`config.mk`:
```
export PLATFORM = asap7
export DESIGN_NAME = mc_ctrl_fsm_v2_flat
export DESIGN_NICKNAME = d
export VERILOG_FILES = /design/src/rtl/mc_ctrl_fsm_v2_pkg.sv /design/src/rtl/mc_ctrl_fsm_v2_if.sv /design/src/rtl/mc_ctrl_fsm_v2_cond_check.sv /design/src/rtl/mc_ctrl_fsm_v2.sv /design/src/flat_wrapper.sv
export SDC_FILE = /design/constraint.sdc
export NUM_CORES = 1
export LEC_CHECK = 0
export BUFFER_PORTS_ARGS = -buffer_cell BUFx2_ASAP7_75t_R
export CAP_MARGIN = 20
export CORE_MARGIN = 1.2
export CORE_UTILIZATION = 45
export CORNER = BC
export CTS_BUF_LIST = BUFx4_ASAP7_75t_R BUFx8_ASAP7_75t_R
export CTS_CLUSTER_SIZE = 40
export DETAILED_ROUTE_END_ITERATION = 10
export GPL_ROUTABILITY_DRIVEN = 0
export HOLD_SLACK_MARGIN = 2.0
export MAX_ROUTING_LAYER = M5
export PLACE_DENSITY = 0.87
export SLEW_MARGIN = 10
export SYNTH_ARGS = -nofsm -noshare
export SYNTH_HDL_FRONTEND = slang
export SYNTH_SLANG_ARGS = --single-unit
```
`constraint.sdc`:
```
# times in ps, capacitances in fF
create_clock -name clk -period 210 [get_ports clk]
set_input_delay 10.5 -clock clk [delete_from_list [all_inputs] [get_ports clk]]
set_output_delay 10.5 -clock clk [all_outputs]
set_load 2 [all_outputs]
```
`src/rtl/mc_ctrl_fsm_v2_pkg.sv`:
```
// Shared definitions for the multi-cycle control FSM: state encodings, decoded instruction
// classes, datapath mux select codes, trap cause codes and ARM condition-code constants.
package mc_ctrl_fsm_v2_pkg;

  typedef enum logic [2:0] {
    StFetch  = 3'd0,
    StDecode = 3'd1,
    StExec   = 3'd2,
    StMem    = 3'd3,
    StWb     = 3'd4,
    StTrap   = 3'd5
  } state_e;

  // Instruction classes supplied by the decoder on cls_i.
  localparam logic [2:0] ClsDpWb   = 3'd0;
  localparam logic [2:0] ClsDpNoWb = 3'd1;
  localparam logic [2:0] ClsLdr    = 3'd2;
  localparam logic [2:0] ClsStr    = 3'd3;
  localparam logic [2:0] ClsB      = 3'd4;
  localparam logic [2:0] ClsBl     = 3'd5;
  localparam logic [2:0] ClsUnd    = 3'd6;

  // PC source select.
  localparam logic [1:0] PcSPlus4  = 2'd0;
  localparam logic [1:0] PcSBranch = 2'd1;
  localparam logic [1:0] PcSTrap   = 2'd2;

  // Register-file write address select.
  localparam logic [1:0] RdSRd = 2'd0;
  localparam logic [1:0] RdSLr = 2'd1;

  // Register-file write data select.
  localparam logic [1:0] WdSAlu = 2'd0;
  localparam logic [1:0] WdSMem = 2'd1;
  localparam logic [1:0] WdSPc  = 2'd2;

  // Trap causes.
  localparam logic [1:0] CauseNone    = 2'd0;
  localparam logic [1:0] CauseUnd     = 2'd1;
  localparam logic [1:0] CauseTimeout = 2'd2;

  // ARM condition field encodings.
  localparam logic [3:0] CondEq = 4'h0;
  localparam logic [3:0] CondNe = 4'h1;
  localparam logic [3:0] CondCs = 4'h2;
  localparam logic [3:0] CondCc = 4'h3;
  localparam logic [3:0] CondMi = 4'h4;
  localparam logic [3:0] CondPl = 4'h5;
  localparam logic [3:0] CondVs = 4'h6;
  localparam logic [3:0] CondVc = 4'h7;
  localparam logic [3:0] CondHi = 4'h8;
  localparam logic [3:0] CondLs = 4'h9;
  localparam logic [3:0] CondGe = 4'ha;
  localparam logic [3:0] CondLt = 4'hb;
  localparam logic [3:0] CondGt = 4'hc;
  localparam logic [3:0] CondLe = 4'hd;
  localparam logic [3:0] CondAl = 4'he;
  localparam logic [3:0] CondNv = 4'hf;

  function automatic logic is_dp(input logic [2:0] cls);
    return (cls == ClsDpWb) || (cls == ClsDpNoWb);
  endfunction

endpackage

```
`src/rtl/mc_ctrl_fsm_v2_if.sv`:
```
// Memory request/ready handshake between the control FSM and the memory system.
//   mem_req   : request outstanding (held until ready or timeout)
//   mem_write : request is a store (meaningful only with mem_req)
//   mem_ready : memory completes the current request this cycle
// master = control FSM, slave = memory.
interface mc_ctrl_fsm_v2_if;
  logic mem_req;
  logic mem_write;
  logic mem_ready;

  modport master (
    output mem_req,
    output mem_write,
    input  mem_ready
  );

  modport slave (
    input  mem_req,
    input  mem_write,
    output mem_ready
  );
endinterface

```
`src/rtl/mc_ctrl_fsm_v2_cond_check.sv`:
```
// ARM condition-code evaluator (purely combinational).
//   cond_i  : instruction condition field [31:28]
//   nzcv_i  : current flags {N,Z,C,V}
//   pass_o  : 1 when the instruction should execute; NV (4'b1111) never passes
module mc_ctrl_fsm_v2_cond_check
  import mc_ctrl_fsm_v2_pkg::*;
(
  input  logic [3:0] cond_i,
  input  logic [3:0] nzcv_i,
  output logic       pass_o
);

  logic n, z, c, v;
  assign {n, z, c, v} = nzcv_i;

  always_comb begin
    pass_o = 1'b0;
    unique case (cond_i)
      CondEq:  pass_o = z;
      CondNe:  pass_o = !z;
      CondCs:  pass_o = c;
      CondCc:  pass_o = !c;
      CondMi:  pass_o = n;
      CondPl:  pass_o = !n;
      CondVs:  pass_o = v;
      CondVc:  pass_o = !v;
      CondHi:  pass_o = c && !z;
      CondLs:  pass_o = !c || z;
      CondGe:  pass_o = (n == v);
      CondLt:  pass_o = (n != v);
      CondGt:  pass_o = !z && (n == v);
      CondLe:  pass_o = z || (n != v);
      CondAl:  pass_o = 1'b1;
      default: pass_o = 1'b0;
    endcase
  end

endmodule

```
`src/rtl/mc_ctrl_fsm_v2.sv`:
```
// Multi-cycle control FSM: sequences fetch/decode/exec/mem/writeback, gates execution on the
// ARM condition field, handles variable-latency memory and traps on undefined instructions or
// memory timeout.
//   clk, rst        : clock (rising edge), asynchronous active-low reset
//   instr_i         : IR contents (cond [31:28], S bit [20])
//   cls_i, nzcv_i   : decoded instruction class, current flags
//   mem             : memory handshake (master side)
//   write_ir_o, write_pc_o, pc_s_o, write_reg_o, rd_s_o, w_rdata_s_o : datapath controls
//   LA_o, LB_o, LC_o, LF_o : operand / result / flag latch strobes
//   trap_o, trap_cause_o   : trap entry pulse and sticky cause
//   state_o         : current state for debug
module mc_ctrl_fsm_v2
  import mc_ctrl_fsm_v2_pkg::*;
#(
  parameter int unsigned MEM_TIMEOUT = 16,
  parameter bit          COND_EN     = 1'b1,
  parameter bit          TRAP_ON_NV  = 1'b1
) (
  input  logic                     clk,
  input  logic                     rst,
  input  logic [31:0]              instr_i,
  input  logic [2:0]               cls_i,
  input  logic [3:0]               nzcv_i,
  mc_ctrl_fsm_v2_if.master         mem,
  output logic                     write_ir_o,
  output logic                     write_pc_o,
  output logic [1:0]               pc_s_o,
  output logic                     write_reg_o,
  output logic [1:0]               rd_s_o,
  output logic [1:0]               w_rdata_s_o,
  output logic                     LA_o,
  output logic                     LB_o,
  output logic                     LC_o,
  output logic                     LF_o,
  output logic                     trap_o,
  output logic [1:0]               trap_cause_o,
  output logic [2:0]               state_o
);

  localparam int unsigned CntW = (MEM_TIMEOUT == 0) ? 1 : $clog2(MEM_TIMEOUT + 1);
  // The last wait cycle before the limit; the trap is taken in that cycle if ready is low.
  localparam logic [CntW-1:0] CntLast = (MEM_TIMEOUT == 0) ? '0 : CntW'(MEM_TIMEOUT - 1);

  state_e          state_q, state_d;
  logic [CntW-1:0] cnt_q, cnt_d;
  logic [1:0]      cause_q, cause_d;

  logic cond_pass;
  logic is_und;
  logic trap_und;
  logic exec_ok;
  logic at_limit;
  logic mem_ready;
  logic unused_instr;

  assign unused_instr = ^{instr_i[27:21], instr_i[19:0]};
  assign mem_ready    = mem.mem_ready;

  mc_ctrl_fsm_v2_cond_check u_cond_check (
    .cond_i (instr_i[31:28]),
    .nzcv_i (nzcv_i),
    .pass_o (cond_pass)
  );

  // Code 7 is unallocated and treated as undefined as well.
  assign is_und   = (cls_i == ClsUnd) || (cls_i == 3'd7);
  assign trap_und = is_und || (TRAP_ON_NV && (instr_i[31:28] == CondNv));
  assign exec_ok  = !COND_EN || cond_pass;
  assign at_limit = (MEM_TIMEOUT != 0) && (cnt_q == CntLast);

  always_ff @(posedge clk or negedge rst) begin
    if (!rst) begin
      state_q <= StFetch;
      cnt_q   <= '0;
      cause_q <= CauseNone;
    end else begin
      state_q <= state_d;
      cnt_q   <= cnt_d;
      cause_q <= cause_d;
    end
  end

  // Next state. The counter is zero unless we stay in a memory state waiting for ready,
  // so it is implicitly cleared on every entry to FETCH/MEM.
  always_comb begin
    state_d = state_q;
    cnt_d   = '0;
    cause_d = cause_q;
    unique case (state_q)
      StFetch: begin
        if (mem_ready) begin
          state_d = StDecode;
        end else if (at_limit) begin
          state_d = StTrap;
          cause_d = CauseTimeout;
        end else begin
          cnt_d = cnt_q + CntW'(1);
        end
      end
      StDecode: begin
        if (trap_und) begin
          state_d = StTrap;
          cause_d = CauseUnd;
        end else if (!exec_ok) begin
          state_d = StFetch;
        end else begin
          state_d = StExec;
        end
      end
      StExec: begin
        if (is_dp(cls_i)) begin
          state_d = StWb;
        end else if ((cls_i == ClsLdr) || (cls_i == ClsStr)) begin
          state_d = StMem;
        end else begin
          state_d = StFetch;
        end
      end
      StMem: begin
        if (mem_ready) begin
          state_d = (cls_i == ClsStr) ? StFetch : StWb;
        end else if (at_limit) begin
          state_d = StTrap;
          cause_d = CauseTimeout;
        end else begin
          cnt_d = cnt_q + CntW'(1);
        end
      end
      StWb:    state_d = StFetch;
      StTrap:  state_d = StFetch;
      default: state_d = StFetch;
    endcase
  end

  // Output decode. Everything is qualified by rst so a mid-operation reset drops the
  // request and all strobes immediately, not just at the next edge.
  always_comb begin
    mem.mem_req   = 1'b0;
    mem.mem_write = 1'b0;
    write_ir_o    = 1'b0;
    write_pc_o    = 1'b0;
    pc_s_o        = PcSPlus4;
    write_reg_o   = 1'b0;
    rd_s_o        = RdSRd;
    w_rdata_s_o   = WdSAlu;
    LA_o          = 1'b0;
    LB_o          = 1'b0;
    LC_o          = 1'b0;
    LF_o          = 1'b0;
    trap_o        = 1'b0;
    if (rst) begin
      unique case (state_q)
        StFetch: begin
          mem.mem_req = 1'b1;
          write_ir_o  = mem_ready;
          write_pc_o  = mem_ready;
        end
        StDecode: begin
          LA_o = 1'b1;
          LB_o = 1'b1;
        end
        StExec: begin
          LC_o = 1'b1;
          LF_o = is_dp(cls_i) && instr_i[20];
          if ((cls_i == ClsB) || (cls_i == ClsBl)) begin
            write_pc_o = 1'b1;
            pc_s_o     = PcSBranch;
          end
          if (cls_i == ClsBl) begin
            write_reg_o = 1'b1;
            rd_s_o      = RdSLr;
            w_rdata_s_o = WdSPc;
          end
        end
        StMem: begin
          mem.mem_req   = 1'b1;
          mem.mem_write = (cls_i == ClsStr);
        end
        StWb: begin
          write_reg_o = (cls_i != ClsDpNoWb);
          w_rdata_s_o = (cls_i == ClsLdr) ? WdSMem : WdSAlu;
        end
        StTrap: begin
          write_pc_o = 1'b1;
          pc_s_o     = PcSTrap;
          trap_o     = 1'b1;
        end
        default: ;
      endcase
    end
  end

  assign trap_cause_o = cause_q;
  assign state_o      = state_q;

endmodule

```
`src/flat_wrapper.sv`:
```
// flat-port wrapper written by rule: the top's interface ports become plain ports
module mc_ctrl_fsm_v2_flat import mc_ctrl_fsm_v2_pkg::*;
#(
  parameter int unsigned MEM_TIMEOUT = 16,
  parameter bit          COND_EN     = 1'b1,
  parameter bit          TRAP_ON_NV  = 1'b1
)
  (clk, rst, instr_i, cls_i, nzcv_i, write_ir_o, write_pc_o, pc_s_o, write_reg_o, rd_s_o, w_rdata_s_o, LA_o, LB_o, LC_o, LF_o, trap_o, trap_cause_o, state_o, mem_mem_req, mem_mem_write, mem_mem_ready);
  mc_ctrl_fsm_v2_if mem_i ();
  input  logic clk;
  input  logic rst;
  input  logic [31:0] instr_i;
  input  logic [2:0] cls_i;
  input  logic [3:0] nzcv_i;
  output logic write_ir_o;
  output logic write_pc_o;
  output logic [1:0] pc_s_o;
  output logic write_reg_o;
  output logic [1:0] rd_s_o;
  output logic [1:0] w_rdata_s_o;
  output logic LA_o;
  output logic LB_o;
  output logic LC_o;
  output logic LF_o;
  output logic trap_o;
  output logic [1:0] trap_cause_o;
  output logic [2:0] state_o;
  output wire logic [$bits(mem_i.mem_req)-1:0] mem_mem_req;
  output wire logic [$bits(mem_i.mem_write)-1:0] mem_mem_write;
  input wire logic [$bits(mem_i.mem_ready)-1:0] mem_mem_ready;
  assign mem_mem_req = mem_i.mem_req;
  assign mem_mem_write = mem_i.mem_write;
  assign mem_i.mem_ready = mem_mem_ready;
  mc_ctrl_fsm_v2 #(.MEM_TIMEOUT(MEM_TIMEOUT), .COND_EN(COND_EN), .TRAP_ON_NV(TRAP_ON_NV)) u_core (.clk(clk), .rst(rst), .instr_i(instr_i), .cls_i(cls_i), .nzcv_i(nzcv_i), .mem(mem_i), .write_ir_o(write_ir_o), .write_pc_o(write_pc_o), .pc_s_o(pc_s_o), .write_reg_o(write_reg_o), .rd_s_o(rd_s_o), .w_rdata_s_o(w_rdata_s_o), .LA_o(LA_o), .LB_o(LB_o), .LC_o(LC_o), .LF_o(LF_o), .trap_o(trap_o), .trap_cause_o(trap_cause_o), .state_o(state_o));
endmodule
```
Yosys cells after proc, flatten, opt, wreduce, memory -nomap -nowiden --
Index checks and enable logic that the tools add are counted.
Cells by class: mux-type cells 47, shifts and indexed selects 0, div/mod/pow operators 0, add/sub/neg operators 1, $lt $le $gt $ge 0, reduce and logical (&&, ||, !) cells 20, bitwise operators 0, multipliers 0, eq/ne operators 34
Operators by type and width (count):
- == test 4 bit (second input constant) | 8
- two-way mux 1 bit | 21
- two-way mux 2 bit | 10
- == test 3 bit (second input constant) | 6
- two-way mux 3 bit | 6
- == test 4 x 3 -> 1 bit (second input constant) | 4
- two-way mux 5 bit | 3
- one-hot mux 1 bit (15 select lines) | 1
- == test 3 x 2 -> 1 bit (second input constant) | 4
- one-hot mux 2 bit (2 select lines) | 3
- one-hot mux 3 bit (4 select lines) | 1
- == test 4 x 2 -> 1 bit (second input constant) | 2
- logical OR 1 bit | 7
- == test 3 x 1 -> 1 bit (second input constant) | 2
- zero test 3 bit | 2
- adder 5 x 1 -> 5 bit (second input constant) | 1
- == test 5 x 4 -> 1 bit (second input constant) | 1
- == test 4 x 1 -> 1 bit (second input constant) | 1
- zero test 1 bit | 4
- zero test 4 bit | 1
- != test 2 x 1 -> 1 bit (second input constant) | 2
- AND reduction 4 bit | 1
- logical AND 1 bit | 3
- != test 3 x 1 -> 1 bit (second input constant) | 1
- 7 further kinds | 7
Word-level totals: register bits 10, bits in latches 0, output and inout port bits 21, ROM bits 0, word-level logic and storage cells 105, memories 0, RAM bits 0

Depth between registers and ports, before layout --
Gate-level depths: netlist (run 1).
depth after elaboration 6, depth in mapped cells 6

Cells and area by module --
From an unflattened synthesis (run 1), not the netlist that was laid out.
Unflattened totals: cell total of the unflattened synthesis 112, area total of the unflattened synthesis 13.384 um^2
Modules (own cells, without submodules):
- mc_ctrl_fsm_v2 | area each 10.439 um^2, times used 1, cells each 83, sequential area each 3.791 um^2
- mc_ctrl_fsm_v2_cond_check | area each 2.945 um^2, times used 1, cells each 29, sequential area each 0.000 um^2

Worst setup path after synthesis (run 1) --
No wires, ideal clock.
kind register to register, from reg u_core.cnt_q[0], to reg u_core.state_q[1] (netlist: u_core.state_o[1]), buffers on the path 0, required time 204.3 ps, setup time 5.7 ps, slack 44.8 ps, stages on the path, launching flop included 6, data arrival time 159.5 ps, cells stage by stage DFFASRHQNx1 -> OR4x2 -> OR2x2 -> AND2x2 -> OA21x2 -> AO221x2
Between the ends: longest elaborated chain between the ends 4, elaborated cells on any way between the ends 5
RTL lines:
- start, declared | RTL line mc_ctrl_fsm_v2.sv:45 | logic [CntW-1:0] cnt_q, cnt_d;
- start signal, assigned | RTL line mc_ctrl_fsm_v2.sv:78 | cnt_q <= cnt_d;
- == test 5 x 4 -> 1 bit (*) | RTL line mc_ctrl_fsm_v2.sv:69 | assign at_limit = (MEM_TIMEOUT != 0) && (cnt_q == CntLast);
- two-way mux 3 bit (*)
- two-way mux 3 bit, on equally long branches
- one-hot mux 3 bit (4 select lines) (*)
- net u_core.state_d[1] | RTL line mc_ctrl_fsm_v2.sv:44 | state_e state_q, state_d;
- end signal, assigned | RTL line mc_ctrl_fsm_v2.sv:73 | state_q <= StFetch;
- end signal, assigned | RTL line mc_ctrl_fsm_v2.sv:77 | state_q <= state_d;
- end, declared | RTL line mc_ctrl_fsm_v2.sv:44
The timed path passes the listed nets; every way through them passes the cells marked *. A chain may end at the register's enable or synchronous reset.

Worst setup path after layout (run 1) --
from reg u_core.state_q[1] (netlist: u_core.state_o[1]), to out write_reg_o
Between the ends: longest elaborated chain between the ends 3, elaborated cells on any way between the ends 4
RTL lines:
- == test 3 bit / == test 3 x 2 -> 1 bit (equally long branches) | RTL line mc_ctrl_fsm_v2.sv:152 | unique case (state_q)
- one-hot mux 1 bit (2 select lines) (*) | RTL line mc_ctrl_fsm_v2.sv:152
- two-way mux 1 bit (*) | RTL line mc_ctrl_fsm_v2.sv:151 | if (rst) begin
- end, declared | RTL line flat_wrapper.sv:18 | output logic write_reg_o;
Every way passes the cells marked *; elsewhere a longest branch is shown, timed or not.

==> results of run 1 <==
==> final cells by class <==
class                           instances  area (µm²)  area share, %
Timing Repair Buffer                   43        3.24           19.2
Tie cell                               11       0.481           2.86
Multi-Input combinational cell         69        7.07           42.0
Inverter                               16       0.714           4.25
Clock buffer                            4       0.481           2.86
Tap cell                               36        1.05           6.24
Sequential cell                        10        3.79           22.5
==> stage by stage <==
step	utilization, %	instances	setup WS, ps	area (µm²)
finish	67.5	189	9.15	16.8
global route	67.5	189	4.64	16.8
CTS	67.5	189	10.3	16.8
detailed placement	63.2	178	29.1	15.8
global placement	63.2	178	31.4	15.8
floorplan	-	113	44.8	12.6
==> synthesized netlist by cell type (all sizes together) (3+ instances only) <==
cell	instances
INV	16
OR3	7
NAND2	3
XNOR2	4
DFFASRHQN	10
BUF	7
AOI21	3
AND2	9
AND3	13
AND5	3
AND4	6
AO21	8
==> flip-flops by register name (all words and copies together) (netlist names) <==
name	flops
u_core.state_o	3
u_core.trap_cause_o	2
u_core.cnt_q	5
==> how the worst max path moves through the flow <==
stage	endpoint	slack, ps
floorplan	u_core.state_o[1]	45
global placement	write_pc_o	31
detailed placement	write_reg_o	29
CTS	write_reg_o	10
global route	write_reg_o	5
finish	write_reg_o	9
==> worst reg2reg max path: stages, from the launching register on <==
cell	delay, ps
DFFASRHQNx1	52
BUFx3	21
XNOR2x1	17
AND3x1	30
AND3x1	30
OR3x2	16
==> kinds of logic after synthesis <==
group           count (synthesis)
compound gates                 17
buf+inv                        23
xor+xnor                        6
simple gates                   46
flops                          10
other cells                     2
==> timing repair <==
action	CTS	global route
hold endpoints to repair	10	0
endpoints found under the setup margin	4	0
hold buffers	2	0
setup buffers	5	0
==> power by group <==
group          total, mW  switching (mW)  internal (mW)
registers         0.0980          0.0206         0.0774
logic              0.274           0.133          0.142
clock network     0.0806          0.0254         0.0552
total              0.453           0.179          0.274
==> cell usage in the layout, fill, tap and decap left out, types with 4 or more instances in the layout <==
cell type / instances
AND2x2: 9
AND3x1: 13
AND4x1: 6
AO21x1: 8
BUFx2: 36
BUFx3: 7
DFFASRHQNx1: 10
INVx1: 15
OR3x1: 4
TIEHIx1: 10
==> per-layer routing <==
metal / global-route usage (%) / share of wire [%] / up-vias
M2: 13.2 / 34 / 541
M3: 12.9 / 48 / 87
M1: - / - / 437
M7: - / 0 / -
M4: 1.55 / 10 / 20
M6: - / 0 / 0
M5: 3.40 / 7.3 / 0
==> flow_summary.ini, run 1 <==
[clock_network]
ctsResizeCount = 0
cts.sinks = 10
clock_path_buffers = 2
clkTransAtPathRegs_ps = 12
cts_root_buffer = BUFx4
numCtsBuffers = 3
clk_latency_ps = 35
cts_tree = done
cts_max_level = 1

[critical_path]
startpoint_type = flip-flop
cp.arrival_ps = 190
timing.rr.start = u_core.state_o[0]
worstRegToRegCells = 5
cp-startpoint = u_core.state_o[1]
slowest_delay_ps = 43
endpoint_kind = output pin
crit_path_max_fanout = 4
crit_buf_inv = 2
cpMostUsedCell = AND2x2
path_depth = 6
cp_slowest_cell = DFFASRHQNx1
path_cells = INVx1 > AND2x2 > AND4x1 > AO21x1 > AND2x2 > BUFx2
crit_family = simple AND/OR/NAND/NOR gates
worstSetupPathType = reg -> out
critical_path_required_ps = 200
r2r-end = u_core.state_o[2]
reg2reg_slack_ps = 31

[grt]
grt_pass1_wl_um = 491
grt-ovfl-total = 0
grt_use_total_pct = 8.29
grt_pass1_vias = 1086
grt_max_degree = 11

[synth]
synth_xor_area_share_pct = 7.99
yosysTopAreaCell = DFFASRHQNx1
synth_area_leaders = DFFASRHQNx1 (31%), AND3x1 (9.3%), AND2x2 (6.4%)
syn_area_um2 = 12.2
yosys_warnings = 1
synth_comb_area_leader = simple AND/OR/NAND/NOR gates
yosys.area_share.simple_pct = 35.4
ys_seq_area_share_pct = 31.0
ys_async_sr_fraction_pct = 100
synth_seq_cells = 10
synthCells = 104
synth-compound-area-share_pct = 14.4
ys_types = 29
yosysTopAreaCellShare_pct = 31.0
syn_area_per_cell_um2 = 0.118
synthAdderAreaFrac_pct = 0
ys.flop_type = DFFASRHQNx1

[routing]
avgRoutedWirePerCell_um = 1.51
wl_m4_um = 29
vias_per_cell = 5.74
dr_wl_m3_um = 138
drt-initial-drc-count = 33
totalWireLength_um = 286
drc_errors = 0
ant_nets = 0
drtPass1Iterations = 2
wl_m2_um = 97
num_vias = 1085

[floorplanning]
die_w_um = 7.61
ios = 63
dieHeight_um = 7.61
rows = 18
dieArea_um2 = 58.0
core_area_um2 = 24.9
initial_core_util_pct = 49.1

[power]
powerDensity_nw_per_um2 = 26900
leakage_nw = 10.1
fin_total_pwr_mw = 0.453
peakVddDrop_mv = 13.5

[sta]
finalCriticalPeriod_ps = 201
fmax_ghz = 4.98
slew_violations = 0
setup_viol = 0
min_period_over_period_pct = 95.6
tightest_slew_ps = 39.5
grt_setup_unrepaired = no
hold_slack_ps = 5.11
fin_setup_tns_ps = 0
final_hold_viol_count = 0
skew_ps = 1.10
slew_headroom_pct = 87.6

[finish]
syn_to_final_growth_pct = 37.5
fillCellCount = 154
final_nets = 196
drive_gt1_share_pct = 46.4
antenna_cells = 0

[hold_path]
worstHoldEndpoint = u_core.state_o[1]
hold_path_startpoint = instr_i[29]
whs_path_depth = 3
hold_path.class = in -> reg

[placed_design]
dpl.hpwl_um = 225
io_buffers = 34

[run_status]
status = finished clean

[flow_run]
maxCapViolCount = 0
Power figures use the tool's default switching activity.
==> run 2: changes to the inputs <==
Settings changed: CORE_UTILIZATION 45 to 46, SYNTH_HIERARCHICAL from default to 1, SYNTH_MINIMUM_KEEP_SIZE from default to 0.
==> run 2 against run 1 <==
Effect of this change: first-iteration DRC count shrank 45%; total power is 9.0% lower; combinational power decreased by 15%; sequential share of layout area down 1.1 points; core utilization down 3.1 points; largest power group unchanged; highest routed layer unchanged.
==> flow_summary.ini, run 2 <==
[synth]
synthTopCellsByCount = AND3x1 (16), INVx1 (16), AND2x2 (12)
ys.flop_type = DFFASRHQNx1
synthCells = 112
yosysTopAreaCellShare_pct = 28.3
ys_async_sr_fraction_pct = 100
ys_types = 34
syn_area_per_cell_um2 = 0.120
ys_seq_area_share_pct = 28.3
synth_seq_cells = 10
syn_area_um2 = 13.4
synth_area_leaders = DFFASRHQNx1 (28%), AND3x1 (10%), AND2x2 (7.8%)
yosys_warnings = 34
yosysTopAreaCell = DFFASRHQNx1

[sta]
min_period_over_period_pct = 96.9
slew_violations = 0
skew_ps = 1.21
fin_setup_tns_ps = 0
hold_slack_ps = 5.05
slew_headroom_pct = 86.3
setup_ws_ps = 6.44
grt_setup_unrepaired = no
final_hold_viol_count = 0
tightest_slew_ps = 43.9
finalCriticalPeriod_ps = 204
fmax_ghz = 4.91
setup_viol = 0

[finish]
top_register = u_core/cnt_q
multi_input_area_um2 = 8.16
syn_to_final_growth_pct = 32.0
regArea_um2 = 3.79
antenna_cells = 0
largest_reg_flops = 5
fin_util_pct = 64.4
drive_gt1_share_pct = 48.1
fillCellCount = 143
final_cell_mix = BUFx2 (36), INVx1 (16), AND3x1 (16), AND2x2 (12)
final_common_cell = BUFx2
final_nets = 201

[clock_network]
cts.sinks = 10
numCtsBuffers = 3
cts_root_buffer = BUFx4
ctsResizeCount = 0
clock_path_buffers = 2
clkTransAtPathRegs_ps = 11
clk_latency_ps = 35
cts_tree = done
cts_max_level = 1

[run_status]
status = finished clean

[critical_path]
startpoint_type = flip-flop
slowest_delay_ps = 57
crit_family = simple AND/OR/NAND/NOR gates
cp_slowest_cell = DFFASRHQNx1
path_cells = INVx2 > AND3x2 > AND3x4 > AND2x2 > BUFx2
cp.arrival_ps = 193
critical_path_required_ps = 200
worstSetupPathType = reg -> out
endpoint_kind = output pin
crit_path_max_fanout = 7
crit_buf_inv = 2

[floorplanning]
rows = 19
ios = 63
core_area_um2 = 27.4
dieArea_um2 = 60.7
die_w_um = 7.79
dieHeight_um = 7.79
initial_core_util_pct = 48.8

[routing]
avgRoutedWirePerCell_um = 1.42
drc_errors = 0
wl_m2_um = 115
num_vias = 1148
wl_m4_um = 30
ant_nets = 0
drtPass1Iterations = 2
dr_wl_m3_um = 124
drt-initial-drc-count = 18
vias_per_cell = 5.86
totalWireLength_um = 278

[power]
fin_total_pwr_mw = 0.412
peakVddDrop_mv = 15.3
p_sw_mw = 0.154
power_frac_clock_pct = 19.4
powerDensity_nw_per_um2 = 23300
leakage_nw = 10.4
intPower_mw = 0.258
combPwrFrac_pct = 56.8
seqPwrFrac_pct = 23.9
swShare_pct = 37.4

[placed_design]
dpl.hpwl_um = 230
pre_cts_slack_ps = 36.2
io_buffers = 34

[grt]
grt_pass1_wl_um = 455
grt_use_total_pct = 7.34
grt_max_degree = 11
grt-ovfl-total = 0
grt_pass1_vias = 1099

[flow_run]
maxCapViolCount = 0

[hold_path]
hold_path.class = in -> async
run 2: logic make-up (layout without fill, tap and decap cells):
| logic type | after synthesis | in the layout | synth area share (%) |
|---|---|---|---|
| AOI/OAI and AO/OA | 20 | 20 | 18.5 |
| DFF | 10 | 10 | 28.3 |
| other | 2 | 11 | 0.654 |
| and+or+nand+nor | 54 | 54 | 38.9 |
| buffers and inverters | 23 | 60 | 10.0 |
| xor gates and xnor gates | 3 | 3 | 3.59 |
run 2: timing repair:
item                                   in CTS  in global routing
setup buffers                               0                  2
endpoints found under the hold margin      10                  0
setup endpoints to repair                   0                  3
hold buffers                                2                  0
run 2: power groups by stage:
stage	combinational [mW]	sequential, mW	clock (mW)
6_report	0.234	0.0983	0.0798
5_1_grt	0.245	0.0997	0.0826
4_1_cts	0.222	0.100	0.0804
3_5_place_dp	0.221	0.102	0
3_3_place_gp	0.219	0.101	0
2_1_floorplan	0.177	0.0982	0
run 2: routing by layer:
metal  vias to the layer above  global-route usage (%)  share of wire [%]
M7                           -                       -                  0
M6                           0                       -                  0
M5                           0                    1.71                3.2
M4                          11                    1.46                 11
M3                          80                    10.8                 45
M2                         590                    13.5                 41
M1                         467                       -                  -
run 2: worst min-delay path: cells and delay by family:
family,cells,cell delay [ps]
buffers and inverters,3,51
run 2: layout make-up:
type                            instances  share of cell area (%)
Inverter                               17                    4.29
Clock buffer                            4                    2.72
Timing Repair Buffer                   39                    16.3
Sequential cell                        10                    21.5
Tie cell                               11                    2.72
Multi-Input combinational cell         77                    46.2
Tap cell                               38                    6.27
run 2: final timing paths:
path / endpoint / slack [ps] / from / cells past startpoint
min in group clk: u_core/trap_cause_o[0] / 13 / cls_i[1] / 4
min reg2reg: u_core/trap_cause_o[0] / 41 / u_core/trap_cause_o[0] / 1
min: u_core/trap_cause_o[1] / 5 / rst / 3
max in group asynchronous: u_core/state_o[1] / 190 / rst / 3
max: w_rdata_s_o[1] / 6 / u_core/state_o[1] / 5
max reg2reg: u_core/state_o[2] / 27 / u_core/state_o[0] / 5
run 2: per-stage QoR:
step	cells	instance area (µm²)
global placement	188	16.9
finish	196	17.7
detailed placement	188	16.9
floorplan	121	13.8
global route	196	17.7
CTS	194	17.5
==> run 3: changes to the inputs <==
Settings changed: BUFFER_PORTS_ARGS -buffer_cell BUFx2_ASAP7_75t_R to -buffer_cell BUFx3_ASAP7_75t_R, SKIP_LAST_GASP from default to 1.
==> run 3 against run 2 <==
Effect of this change: global-route usage grew 0.40 points; non-clock buffer count grew 1; core utilization grew 2.1 points; clock power grew 0.9%; sequential power grew 1%; first-iteration DRC count grew 39%; sequential share of layout area shrank 0.69 points; final cell count grew 0.51%; largest cell class unchanged; highest routed layer unchanged.
==> flow_summary.ini, run 3 (synthesis gave the netlist of run 2 again) <==
[routing]
ant_nets = 0
drc_errors = 0
num_vias = 1189
drt-initial-drc-count = 25
vias_per_cell = 6.04
avgRoutedWirePerCell_um = 1.50
drtPass1Iterations = 2
totalWireLength_um = 295

[hold_path]
hold_path.class = in -> async

[sta]
final_hold_viol_count = 0
min_period_over_period_pct = 97.2
slew_headroom_pct = 86.2
tightest_slew_ps = 44.1
slew_violations = 0
fmax_ghz = 4.90
fin_setup_tns_ps = 0
finalCriticalPeriod_ps = 204
setup_viol = 0
skew_ps = 1.03

[finish]
fillCellCount = 151
syn_to_final_growth_pct = 36.4
multi_input_area_um2 = 8.16
final_common_cell = BUFx3
regArea_um2 = 3.79
final_nets = 202
top_register = u_core/cnt_q
largest_reg_flops = 5
final_cell_mix = BUFx3 (38), INVx1 (16), AND3x1 (16), AND2x2 (12)
antenna_cells = 0
drive_gt1_share_pct = 48.4
fin_util_pct = 66.6

[floorplanning]
initial_core_util_pct = 48.8
die_w_um = 7.79
core_area_um2 = 27.4
dieArea_um2 = 60.7
rows = 19
ios = 63
dieHeight_um = 7.79

[flow_run]
maxCapViolCount = 0

[power]
swShare_pct = 36.6
combPwrFrac_pct = 58.4
intPower_mw = 0.274
leakage_nw = 11.4
powerDensity_nw_per_um2 = 23700
p_sw_mw = 0.159
peakVddDrop_mv = 14.2
power_frac_clock_pct = 18.6
seqPwrFrac_pct = 23.0

[clock_network]
clk_latency_ps = 35
cts.sinks = 10
cts_root_buffer = BUFx4
clock_path_buffers = 2
cts_tree = done
cts_max_level = 1
ctsResizeCount = 0
clkTransAtPathRegs_ps = 11
numCtsBuffers = 3

[placed_design]
dpl.hpwl_um = 238
io_buffers = 34

[critical_path]
crit_path_max_fanout = 7
startpoint_type = flip-flop
endpoint_kind = output pin
worstRegToRegCells = 5
cp.arrival_ps = 194
worstSetupPathType = reg -> out
r2r-end = u_core/state_o[2]
cp-startpoint = u_core/state_o[1]
timing.rr.start = u_core/state_o[0]
critical_path_required_ps = 200
reg2reg_slack_ps = 26

[grt]
grt-ovfl-total = 0
grt_use_total_pct = 7.73
grt_pass1_wl_um = 469
grt_max_degree = 11
grt_pass1_vias = 1081

[run_status]
status = finished clean
-- run 3: layer usage --
layer  GRT usage, %  vias up  wire [µm]
M7                -        -          0
M6                -        0          0
M1                -      469          -
M3             11.7       84        138
M2             13.3      625        113
M5             1.78        0         10
M4             2.15       11         33
-- run 3: power by group through the flow --
stage	Sequential, mW	Combinational [mW]	Clock [mW]
3_3_place_gp	0.101	0.233	0
6_report	0.0994	0.253	0.0805
3_5_place_dp	0.102	0.235	0
4_1_cts	0.101	0.236	0.0812
5_1_grt	0.101	0.264	0.0844
2_1_floorplan	0.0982	0.177	0
-- run 3: layout make-up --
class,count,share of cell area (%)
Clock buffer,4,2.64
Sequential cell,10,20.8
Tie cell,11,2.64
Inverter,17,4.15
Timing Repair Buffer,40,19.0
Tap cell,38,6.07
Multi-Input combinational cell,77,44.7
-- run 3: worst max-delay path by stage --
stage                        endpoint  slack [ps]  depth (start not counted)
floorplan              w_rdata_s_o[1]          34                          6
global placement    u_core/state_o[2]          38                          4
CTS                         rd_s_o[0]           3                          5
finish                      rd_s_o[0]           6                          5
detailed placement  u_core/state_o[2]          37                          4
global route                rd_s_o[0]       -0.08                          5
-- run 3: metrics by stage --
step                total power [mW]  hold WS (ps)  cells  area [µm²]  setup slack, ps
floorplan                      0.275         -6.40    121        13.8             34.4
global placement               0.334          15.0    188        17.4             37.7
detailed placement             0.337          15.0    188        17.4             37.2
CTS                            0.418          2.14    194        18.0             2.97
global route                   0.449          3.52    197        18.3          -0.0771
finish                         0.433          2.16    197        18.3             5.88
-- run 3: worst max-delay path, cell delays in order, from the launching register on --
cell	delay (ps)
DFFASRHQNx1	57
INVx2	19
AND3x2	28
AND3x4	22
AND2x2	16
BUFx3	14
-- run 3: timing repair --
action,4_1_cts,5_1_grt
hold buffers,2,0
endpoints found under the hold margin,10,0
setup buffers,0,3
endpoints found under the setup margin,0,3
